<file path="src/rtl/ros_freq_meter_if.sv">
// Request/result bundle of the ring-oscillator frequency meter.
// The meter is the slave; the readout logic is the master.
interface ros_freq_meter_if #(
  parameter int CNT_W  = 16,
  parameter int GATE_W = 16
);
  logic              start;
  logic [GATE_W-1:0] gate_cycles;
  logic [CNT_W-1:0]  result;
  logic              result_valid;
  logic              result_ready;
  logic              busy;
  logic              overflow;

  modport master (
    output start, gate_cycles, result_ready,
    input  result, result_valid, busy, overflow
  );

  modport slave (
    input  start, gate_cycles, result_ready,
    output result, result_valid, busy, overflow
  );
endinterface

</file>
<file path="src/rtl/ros_freq_meter.sv">
// Counts synchronised rising edges of a prescaled ring-oscillator output over a
// window of gate_cycles clk cycles and returns the count by valid/ready.
//
// state | meaning
// IDLE  | waiting for start; result/overflow hold the previous measurement
// GATE  | window open, rises are counted, win_q counts down to 1
// DONE  | result_valid high, waiting for result_ready
module ros_freq_meter #(
  parameter int CNT_W       = 16,
  parameter int GATE_W      = 16,
  parameter int SYNC_STAGES = 2
) (
  input  logic            clk,
  input  logic            reset,
  input  logic            ros_in,
  ros_freq_meter_if.slave bus
);

  typedef enum logic [1:0] {
    IDLE = 2'd0,
    GATE = 2'd1,
    DONE = 2'd2
  } state_t;

  localparam logic [CNT_W-1:0] CNT_MAX = '1;

  state_t             state_q, state_d;
  logic [SYNC_STAGES-1:0] sync_q;
  logic               prev_q;
  logic               rise;
  logic [GATE_W-1:0]  win_q, win_d;
  logic [CNT_W-1:0]   edge_q, edge_d;
  logic [CNT_W-1:0]   cnt_inc;
  logic               ovf_q, ovf_d;
  logic               ovf_inc;
  logic [CNT_W-1:0]   result_q, result_d;
  logic               valid_q, valid_d;

  // ros_in is asynchronous; the chain runs in every state so its history is
  // already settled when a window opens.
  always_ff @(posedge clk or posedge reset) begin
    if (reset) begin
      sync_q <= '0;
      prev_q <= 1'b0;
    end else begin
      sync_q <= {sync_q[SYNC_STAGES-2:0], ros_in};
      prev_q <= sync_q[SYNC_STAGES-1];
    end
  end

  assign rise = sync_q[SYNC_STAGES-1] & ~prev_q;

  always_ff @(posedge clk or posedge reset) begin
    if (reset) begin
      state_q  <= IDLE;
      win_q    <= '0;
      edge_q   <= '0;
      ovf_q    <= 1'b0;
      result_q <= '0;
      valid_q  <= 1'b0;
    end else begin
      state_q  <= state_d;
      win_q    <= win_d;
      edge_q   <= edge_d;
      ovf_q    <= ovf_d;
      result_q <= result_d;
      valid_q  <= valid_d;
    end
  end

  always_comb begin
    state_d  = state_q;
    win_d    = win_q;
    edge_d   = edge_q;
    ovf_d    = ovf_q;
    result_d = result_q;
    valid_d  = valid_q;
    cnt_inc  = edge_q;
    ovf_inc  = ovf_q;

    // Saturating count: a rise at full scale only flags overflow.
    if (rise) begin
      if (edge_q == CNT_MAX) ovf_inc = 1'b1;
      else                   cnt_inc = edge_q + CNT_W'(1);
    end

    case (state_q)
      IDLE: begin
        if (bus.start) begin
          win_d    = bus.gate_cycles;
          edge_d   = '0;
          ovf_d    = 1'b0;
          result_d = '0;
          if (bus.gate_cycles == '0) begin
            valid_d = 1'b1;
            state_d = DONE;
          end else begin
            state_d = GATE;
          end
        end
      end
      GATE: begin
        win_d  = win_q - GATE_W'(1);
        edge_d = cnt_inc;
        ovf_d  = ovf_inc;
        if (win_q == GATE_W'(1)) begin
          result_d = cnt_inc;
          valid_d  = 1'b1;
          state_d  = DONE;
        end
      end
      DONE: begin
        if (valid_q && bus.result_ready) begin
          valid_d = 1'b0;
          state_d = IDLE;
        end
      end
      default: state_d = IDLE;
    endcase
  end

  assign bus.result       = result_q;
  assign bus.result_valid = valid_q;
  assign bus.overflow     = ovf_q;
  assign bus.busy         = (state_q != IDLE);

endmodule
</file>
<file path="src/flat_wrapper.sv">
// flat-port wrapper written by rule: the top's interface ports become plain ports
module ros_freq_meter_flat 
#(
  parameter int CNT_W       = 16,
  parameter int GATE_W      = 16,
  parameter int SYNC_STAGES = 2
)
  (clk, reset, ros_in, bus_start, bus_gate_cycles, bus_result_ready, bus_result, bus_result_valid, bus_busy, bus_overflow);
  ros_freq_meter_if #(.CNT_W(CNT_W), .GATE_W(GATE_W)) bus_i ();
  input  logic clk;
  input  logic reset;
  input  logic ros_in;
  input wire logic [$bits(bus_i.start)-1:0] bus_start;
  input wire logic [$bits(bus_i.gate_cycles)-1:0] bus_gate_cycles;
  input wire logic [$bits(bus_i.result_ready)-1:0] bus_result_ready;
  output wire logic [$bits(bus_i.result)-1:0] bus_result;
  output wire logic [$bits(bus_i.result_valid)-1:0] bus_result_valid;
  output wire logic [$bits(bus_i.busy)-1:0] bus_busy;
  output wire logic [$bits(bus_i.overflow)-1:0] bus_overflow;
  assign bus_i.start = bus_start;
  assign bus_i.gate_cycles = bus_gate_cycles;
  assign bus_i.result_ready = bus_result_ready;
  assign bus_result = bus_i.result;
  assign bus_result_valid = bus_i.result_valid;
  assign bus_busy = bus_i.busy;
  assign bus_overflow = bus_i.overflow;
  ros_freq_meter #(.CNT_W(CNT_W), .GATE_W(GATE_W), .SYNC_STAGES(SYNC_STAGES)) u_core (.clk(clk), .reset(reset), .ros_in(ros_in), .bus(bus_i));
endmodule
</file>
<file path="config.mk">
export PLATFORM = asap7
export DESIGN_NAME = ros_freq_meter_flat
export DESIGN_NICKNAME = d
export VERILOG_FILES = /design/src/rtl/ros_freq_meter_if.sv /design/src/rtl/ros_freq_meter.sv /design/src/flat_wrapper.sv
export SDC_FILE = /design/constraint.sdc
export NUM_CORES = 1
export LEC_CHECK = 0
export BUFFER_PORTS_ARGS = -buffer_cell BUFx3_ASAP7_75t_R
export CELL_PAD_IN_SITES_DETAIL_PLACEMENT = 1
export CELL_PAD_IN_SITES_GLOBAL_PLACEMENT = 2
export CORE_MARGIN = 1.5
export CORE_UTILIZATION = 40
export CORNER = BC
export DETAILED_ROUTE_END_ITERATION = 6
export GPL_ROUTABILITY_DRIVEN = 1
export MAX_ROUTING_LAYER = M5
export PLACE_DENSITY = 0.78
export SETUP_SLACK_MARGIN = 2.0
export SYNTH_ARGS = -nofsm -noshare
export SYNTH_HDL_FRONTEND = slang
export SYNTH_SLANG_ARGS = --single-unit
export TNS_END_PERCENT = 10
</file>
<file path="constraint.sdc">
# times in ps, capacitances in fF
create_clock -name clk -period 520 [get_ports clk]
set_input_delay 52 -clock clk [delete_from_list [all_inputs] [get_ports clk]]
set_output_delay 52 -clock clk [all_outputs]
set_load 2 [all_outputs]
</file>
==> flow_metrics.env, run 1 <==
export IMPL_ant_nets=0
export IMPL_peakVddDrop_mv=5.225
export IMPL_root_buffer="BUFx4"
export IMPL_cts_buffers_inserted=5
export IMPL_synth_top_cell_area_share_pct=44.44
export IMPL_finalSetupViolCount=0
export IMPL_num_fill_cells=768
export IMPL_path_max_fanout=18
export IMPL_start_kind="register"
export IMPL_io_pins=40
export IMPL_holdBufCountCts=0
export IMPL_final_area_um2=54.34
export IMPL_crit_type="reg2reg"
export IMPL_final_cell_mix="DFFASRHQNx1 (55), TIEHIx1 (55), INVx1 (52)"
export IMPL_ys_flop_type="DFFASRHQNx1"
export IMPL_post_dp_hpwl_um=783.4
export IMPL_placed_area_um2=53.42
export IMPL_postCtsSetupBuffers=0
export IMPL_rows=39
export IMPL_p_sw_w=0.0002866
export IMPL_post_route_drc_count=0
export IMPL_hold_path_class="in2reg"
export IMPL_clk_latency_ps=45
export IMPL_pwr_density_cell_nw_per_um2=11510
export IMPL_avgSynthCellArea_um2=0.1409
export IMPL_fmax_mhz=3236
export IMPL_critPathArrivalTime_ps=340
export IMPL_drive_above_1_share_pct=21.15
export IMPL_clkSinkCount=55
export IMPL_cap_violations=0
export IMPL_dieArea_um2=191.3
export IMPL_die_y_um=13.83
export IMPL_cts_tree="built"
export IMPL_synth_area_um2=46.92
export IMPL_synthCells=333
export IMPL_power_frac_seq_pct=37.7
export IMPL_yosys_warnings=1
export IMPL_cts_htree_levels=2
export IMPL_wl_um=1077
export IMPL_gp_congestion=0.5740
export IMPL_grt_pass1_wl_um=1723
export IMPL_crit_start="u_core.state_q[0]"
export IMPL_final_max_slew_viol_count=0
export IMPL_post_synth_num_cell_types=33
export IMPL_status="complete, no violations"
export IMPL_synth_area_leaders="DFFASRHQNx1 (44%), AO21x1 (5.4%), OAI21x1 (5.0%)"
export IMPL_area_delta_synth_final_pct=15.82
export IMPL_holdWs_ps=2.733
export IMPL_min_from="ros_in"
export IMPL_nNetsFinal=437
export IMPL_internal_power_w=0.0003389
export IMPL_fin_cells=494
export IMPL_die_w_um=13.83
export IMPL_grt_overflow=0
export IMPL_clkTransAtPathRegs_ps=23
export IMPL_r2r_start="u_core.state_q[0]"
export IMPL_async_flop_share_pct=100.0
export IMPL_leakage_nw=24.85
export IMPL_grt_usage_pct=8.979
export IMPL_seq_area_frac_synth_pct=44.44
export IMPL_initial_core_util_pct=41.26
export IMPL_worst_ep_required_time_ps=551
export IMPL_coreArea_um2=113.7
export IMPL_hold_viol_final=0
export IMPL_clock_skew_ps=4.334
export IMPL_slew_headroom_pct=49.47
export IMPL_switching_share_pct=45.81
export IMPL_period_minus_slack_ps=309.0
export IMPL_drt_wirelength_per_cell_um=2.180
export IMPL_timing_final_crit_share_pct=59.42
export IMPL_vias_per_cell=7.030
export IMPL_place_inst=486
export IMPL_worst_slew_pin_slew_ps=161.7
export IMPL_n_antenna_cell=0
export IMPL_p_total_w=0.0006255
export IMPL_grt_max_degree=56
export IMPL_synth_top_cell_by_area="DFFASRHQNx1"
export IMPL_ys_seq_elements=55
export IMPL_worst_setup_path_end_kind="register"
export IMPL_grt_pass1_vias=3315
export IMPL_clkPwrFrac_pct=12.2
export IMPL_comb_power_share_pct=50.1
export IMPL_drt_first_pass_iters=3
export IMPL_drt_iter0_markers=78
export IMPL_rsz0062_at_grt="no"
export IMPL_finalSetupTns_ps=0
export IMPL_clockBufferDepth=2
export IMPL_cts_resized=0
export IMPL_numPortBuffers=39
export IMPL_vias=3473
[registers in the layout, summed over array words and instances (netlist names)]
register,cells
u_core.bus.result_valid,1
u_core.state_q,2
u_core.win_q,16
u_core.sync_q,2
u_core.prev_q,1
u_core.edge_q,16
u_core.bus.overflow,1
u_core.bus.result,16
[critical path, cell delays in order, from the launching register on]
cell and delay, ps:
DFFASRHQNx1 78, INVx1 67, NAND2x1 57, OR3x1 49
OA211x2 35, INVx1 7
[through the flow]
stage,util (%),setup WS (ps)
6_report,47.78,211.0
5_1_grt,47.78,198.3
4_1_cts,47.55,190.1
3_5_place_dp,46.97,190.2
3_3_place_gp,46.97,193.8
2_1_floorplan,-,285.7
[power groups by stage]
stage                     sequential, W   clock, W  combinational (W)
after CTS                      0.000235  0.0000784           0.000305
after detailed placement       0.000240          0           0.000304
final                          0.000236  0.0000765           0.000313
after global placement         0.000239          0           0.000302
after global routing           0.000239  0.0000810           0.000331
after floorplan                0.000212          0           0.000295
[per-layer routing]
layer	global-route usage [%]	vias to the layer above	share of wire, %	routed length [µm]
M1	-	1283	-	-
M7	-	-	0	0
M5	1.950	0	3.2	34
M2	17.30	2012	44	478
M6	-	0	0	0
M4	1.654	29	5.9	64
M3	12.87	149	46	498
[synthesized netlist by cell type, types with 4 or more instances]
| cell | instances |
|---|---|
| DFFASRHQNx1 | 55 |
| OR5x1 | 5 |
| AND4x1 | 7 |
| AND3x1 | 17 |
| OAI22x1 | 15 |
| OR4x1 | 7 |
| AND2x2 | 9 |
| AOI21x1 | 7 |
| AO221x1 | 4 |
| AO22x1 | 7 |
| BUFx2 | 14 |
| AO21x1 | 29 |
| OR3x1 | 13 |
| OAI21x1 | 20 |
| OA21x2 | 14 |
| INVx1 | 52 |
| OA211x2 | 5 |
| XNOR2x2 | 4 |
| NOR2x1 | 11 |
| AND5x1 | 6 |
| NAND2x1 | 10 |
[path summary, 6_finish.rpt]
kind,endpoint,slack (ps),cells after the start
hold / removal,u_core.sync_q[0],3,1
hold reg to reg,u_core.sync_q[1],33,1
setup reg to reg,u_core.edge_q[4],211,5
min in group asynchronous,u_core.sync_q[1],32,3
setup / recovery,u_core.edge_q[4],211,5
max in group asynchronous,u_core.edge_q[7],437,3
[kinds of logic after synthesis]
logic type,count (synthesis),synth area share (%)
other,1,0.09323
AND/OR/NAND/NOR,91,18.37
flip-flops,55,44.44
XOR/XNOR,7,2.424
AO/OA/AOI/OAI,108,26.35
buffers and inverters,71,8.328
[cell type report]
cell class	count	area [µm²]	share of cell area [%]
well taps	78	2.274	4.186
flip-flops and latches	55	20.85	38.37
clock buffers	6	0.5832	1.073
repair buffers	41	3.762	6.922
clock inverters	1	0.07290	0.1342
multi-input cells	206	22.12	40.70
tie cells	55	2.406	4.427
inverters	52	2.274	4.186
No activity file was read; power rests on OpenSTA's default activity.
==> run 2, diff against run 1 <==
- CORE_UTILIZATION: 40 -> 36
- PLACE_DENSITY: 0.78 -> 0.74
- clock period: 520 -> 250 ps (I/O delays scaled with it)
==> flow_metrics.env, run 2 (synthesized netlist as in run 1, its figures left out) <==
export IMPL_clkTransAtPathRegs_ps=23
export IMPL_grt_pass1_vias=3444
export IMPL_start_kind="register"
export IMPL_rows=41
export IMPL_num_fill_cells=852
export IMPL_worst_ep_required_time_ps=286
export IMPL_drt_iter0_markers=98
export IMPL_rsz0062_at_grt="no"
export IMPL_final_cell_mix="BUFx3 (66), DFFASRHQNx1 (55), TIEHIx1 (55)"
export IMPL_clkSinkCount=55
export IMPL_leakage_nw=27.97
export IMPL_area_delta_synth_final_pct=22.22
export IMPL_n_antenna_cell=0
export IMPL_vias_per_cell=6.883
export IMPL_path_buf_inv=0
export IMPL_holdWs_ps=2.286
export IMPL_die_w_um=14.42
export IMPL_coreArea_um2=126.1
export IMPL_clk_latency_ps=46
export IMPL_final_max_slew_viol_count=0
export IMPL_root_buffer="BUFx4"
export IMPL_pwr_density_cell_nw_per_um2=24550
export IMPL_grt_usage_pct=8.953
export IMPL_grt_pass1_wl_um=1819
export IMPL_vias=3655
export IMPL_cap_violations=0
export IMPL_hold_path_class="in2reg"
export IMPL_crit_path_frequent_cell="AND4x1"
export IMPL_dieArea_um2=207.8
export IMPL_numPortBuffers=39
export IMPL_nNetsFinal=469
export IMPL_path_max_fanout=5
export IMPL_hold_viol_final=0
export IMPL_drt_first_pass_iters=2
export IMPL_peakVddDrop_mv=5.315
export IMPL_gp_congestion=0.5534
export IMPL_post_dp_hpwl_um=842.2
export IMPL_p_total_w=0.001408
export IMPL_ant_nets=0
export IMPL_slew_headroom_pct=57.14
export IMPL_drt_wirelength_per_cell_um=2.190
export IMPL_grt_overflow=0
export IMPL_timing_final_crit_share_pct=93.31
export IMPL_clockBufferDepth=2
export IMPL_initial_core_util_pct=37.20
export IMPL_status="complete, no violations"
export IMPL_final_common_cell="BUFx3"
export IMPL_cpMaxStageDelayCell="DFFASRHQNx1"
export IMPL_cts_tree="built"
export IMPL_period_minus_slack_ps=233.3
export IMPL_postCtsSetupBuffers=0
export IMPL_fin_cells=531
export IMPL_wl_um=1163
export IMPL_crit_path_cell_trace="AND5x1, AND4x1, AND2x2, AND4x1, OR3x1, OA211x2"
export IMPL_worst_slew_pin_slew_ps=137.2
export IMPL_post_route_drc_count=0
export IMPL_grt_max_degree=56
export IMPL_cp_top_family="simple AND/OR/NAND/NOR gates"
export IMPL_drive_above_1_share_pct=26.95
export IMPL_clock_skew_ps=3.528
export IMPL_place_inst=517
export IMPL_critPathArrivalTime_ps=269
export IMPL_worst_setup_path_end_kind="register"
export IMPL_fmax_mhz=4287
export IMPL_crit_type="reg2reg"
export IMPL_io_pins=40
export IMPL_finalSetupViolCount=0
export IMPL_cts_htree_levels=2
export IMPL_cts_buffers_inserted=5
export IMPL_finalSetupTns_ps=0
export IMPL_critPathMaxStageDelay_ps=55
export IMPL_die_y_um=14.42
## run 2: cell count changes in the layout (fill, tap and decap cells not counted), sizes merged
cell	change
BUF	+33
## run 2: final timing paths
kind / start / end / slack [ps] / depth (start not counted)
setup / recovery: u_core.win_q[2] / u_core.win_q[15] / 17 / 6
hold / removal: bus_gate_cycles[3] / u_core.win_q[3] / 2 / 4
setup reg to reg: u_core.win_q[2] / u_core.win_q[15] / 17 / 6
hold reg to reg: u_core.sync_q[0] / u_core.sync_q[1] / 32 / 1
max in group asynchronous: reset / u_core.bus.result[10] / 207 / 3
min in group asynchronous: reset / u_core.sync_q[0] / 9 / 3
## run 2: final cells by class
class | count | area, µm² | area share [%]
tap | 82 | 2.391 | 4.170
clock inverter | 1 | 0.08748 | 0.1526
sequential | 55 | 20.85 | 36.36
timing repair buffer | 73 | 6.357 | 11.09
multi-input combinational | 206 | 22.12 | 38.57
inverter | 52 | 2.274 | 3.966
clock buffer | 7 | 0.8602 | 1.500
tie | 55 | 2.406 | 4.195
## run 2: stage by stage
stage / cell area [µm²] / util, % / worst slack, ps
after floorplan: 49.28 / - / 15.71
after global routing: 57.34 / 45.46 / 11.50
after CTS: 57.34 / 45.46 / 19.60
final: 57.34 / 45.46 / 16.74
after detailed placement: 55.96 / 44.36 / 21.57
after global placement: 55.96 / 44.36 / 21.08
## run 2: per-layer routing
layer / GRT usage (%) / vias to the layer above / routed length [µm]
M6: - / 0 / 0
M7: - / - / 0
M1: - / 1348 / -
M4: 1.868 / 29 / 62
M5: 1.996 / 0 / 40
M3: 12.79 / 147 / 539
M2: 16.99 / 2131 / 520
## run 2: report_power, final
part           leakage (nW)  total (W)  switching (W)  internal (W)
Combinational          21.3   0.000771       0.000444      0.000327
Clock                 0.750   0.000199       0.000112     0.0000870
Sequential             5.94   0.000438      0.0000701      0.000368
Total                  28.0    0.00141       0.000627      0.000781
## run 2: repair_timing
item / 4_1_cts / 5_1_grt
resized for setup: 0 / 0
endpoints found under the hold margin: 4 / 0
hold buffers: 6 / 0
## run 2: tightest hold or removal path, cell delays in order
cell and delay [ps]:
BUFx3 10, INVx1 4, AO22x1 16, AOI22x1 7
==> run 3, diff against run 2 <==
- REMOVE_ABC_BUFFERS: default -> 1
==> flow_metrics.env, run 3 (synthesized netlist as in run 1, its figures left out) <==
export IMPL_status="complete, no violations"
export IMPL_postCtsSetupBuffers=0
export IMPL_grt_pass1_wl_um=1850
export IMPL_clkPwrFrac_pct=13.9
export IMPL_timing_final_crit_share_pct=93.60
export IMPL_crit_path_cell_trace="OR4x1, OR5x1, OR4x2, XNOR2x1, OA21x2, OAI22x1"
export IMPL_clk_latency_ps=46
export IMPL_power_frac_seq_pct=31.0
export IMPL_hold_path_end="u_core.win_q[3]"
export IMPL_internal_power_w=0.0007833
export IMPL_n_antenna_cell=0
export IMPL_rows=41
export IMPL_placed_area_um2=55.84
export IMPL_worst_setup_path_end_kind="register"
export IMPL_critPathArrivalTime_ps=266
export IMPL_pwr_density_cell_nw_per_um2=24610
export IMPL_fmax_mhz=4273
export IMPL_vias=3700
export IMPL_post_dp_hpwl_um=857.8
export IMPL_holdWs_ps=2.763
export IMPL_vias_per_cell=6.994
export IMPL_cts_buffers_inserted=5
export IMPL_root_buffer="BUFx4"
export IMPL_rsz0062_at_grt="no"
export IMPL_r2r_start="u_core.edge_q[3]"
export IMPL_min_from="bus_gate_cycles[3]"
export IMPL_drt_first_pass_iters=4
export IMPL_slew_headroom_pct=56.79
export IMPL_cap_violations=0
export IMPL_crit_type="reg2reg"
export IMPL_coreArea_um2=126.1
export IMPL_fin_ws_ps=15.99
export IMPL_comb_power_share_pct=55.1
export IMPL_io_pins=40
export IMPL_clock_skew_ps=2.742
export IMPL_utilization_pct=45.36
export IMPL_dieArea_um2=207.8
export IMPL_start_kind="register"
export IMPL_final_common_cell="BUFx3"
export IMPL_final_area_um2=57.21
export IMPL_hold_viol_final=0
export IMPL_post_route_drc_count=0
export IMPL_final_max_slew_viol_count=0
export IMPL_die_y_um=14.42
export IMPL_cp_top_family="simple AND/OR/NAND/NOR gates"
export IMPL_whs_path_depth=4
export IMPL_clkSinkCount=55
export IMPL_r2r_cells=6
export IMPL_clkTransAtPathRegs_ps=22
export IMPL_cts_tree="built"
export IMPL_numPortBuffers=39
export IMPL_area_delta_synth_final_pct=21.94
export IMPL_period_minus_slack_ps=234.0
export IMPL_cpMaxStageDelayCell="DFFASRHQNx1"
export IMPL_leakage_nw=27.75
export IMPL_wl_um=1169
export IMPL_drt_wirelength_per_cell_um=2.210
export IMPL_reg2reg_slack_ps=16
export IMPL_ant_nets=0
export IMPL_place_ws_ps=19.47
export IMPL_drive_above_1_share_pct=26.62
export IMPL_grt_usage_pct=9.090
export IMPL_critPathMaxStageDelay_ps=51
export IMPL_initial_core_util_pct=37.20
export IMPL_reg2reg_to="u_core.bus.result[11]"
export IMPL_drt_iter0_markers=84
export IMPL_finalSetupViolCount=0
export IMPL_gp_congestion=0.5609
export IMPL_die_w_um=14.42
export IMPL_worst_slew_pin_slew_ps=138.3
export IMPL_grt_max_degree=56
export IMPL_path_max_fanout=5
export IMPL_peakVddDrop_mv=6.101
export IMPL_final_cell_mix="BUFx3 (63), DFFASRHQNx1 (55), TIEHIx1 (55)"
export IMPL_clockBufferDepth=2
export IMPL_nNetsFinal=467
export IMPL_p_sw_w=0.0006244
export IMPL_switching_share_pct=44.36
export IMPL_grt_pass1_vias=3615
export IMPL_path_buf_inv=0
export IMPL_hold_path_class="in2reg"
export IMPL_cts_htree_levels=2
export IMPL_worst_ep_required_time_ps=282
export IMPL_grt_overflow=0
-- run 3: per-layer routing --
metal	global-route usage [%]	vias up	wire length, µm
M3	13.14	156	538
M7	-	-	0
M1	-	1344	-
M2	16.79	2164	505
M6	-	0	0
M5	2.309	0	50
M4	1.943	36	75
-- run 3: repair_timing --
| item | 4_1_cts | 5_1_grt |
|---|---|---|
| endpoints found under the hold margin | 5 | 0 |
| setup endpoints to repair | 0 | 0 |
| gates resized for setup | 0 | 0 |
| hold buffers | 6 | 0 |
-- run 3: worst register-to-register path, stage delays in order (launching register included) --
cell         delay [ps]
DFFASRHQNx1          51
OR4x1                35
OR5x1                45
OR4x2                41
XNOR2x1              18
OA21x2               21
OAI22x1              11
-- run 3: cell type report --
type,instances,area [µm²]
repair buffers,71,6.240
multi-input cells,206,22.12
tie cells,55,2.406
flip-flops and latches,55,20.85
inverters,52,2.274
fillers,825,68.92
clock buffers,8,0.9331
well taps,82,2.391
-- run 3: worst max path at each step --
| stage | start | endpoint | slack (ps) | cells after the start |
|---|---|---|---|---|
| 2_1_floorplan | u_core.state_q[0] | u_core.bus.result[3] | -35 | 5 |
| 3_3_place_gp | u_core.edge_q[4] | u_core.bus.result[11] | 23 | 6 |
| 3_5_place_dp | u_core.edge_q[3] | u_core.bus.result[11] | 19 | 6 |
| 4_1_cts | u_core.edge_q[3] | u_core.bus.result[11] | 16 | 6 |
| 5_1_grt | u_core.edge_q[3] | u_core.bus.result[11] | 11 | 6 |
| 6_report | u_core.edge_q[3] | u_core.bus.result[11] | 16 | 6 |
-- run 3: per-stage QoR --
stage / instances / total power (W) / setup TNS [ps]
after floorplan: 368 / 0.0009913 / -305.8
final: 529 / 0.001408 / 0
after detailed placement: 515 / 0.001219 / 0
after CTS: 529 / 0.001415 / 0
after global routing: 529 / 0.001465 / 0
after global placement: 515 / 0.001212 / 0
-- run 3: power by group through the flow --
stage,combinational (W),sequential (W),clock (W)
final,0.000776,0.000437,0.000195
after global routing,0.000815,0.000442,0.000208
after CTS,0.000778,0.000437,0.000200
after detailed placement,0.000774,0.000445,0
after global placement,0.000768,0.000444,0
after floorplan,0.000514,0.000477,0
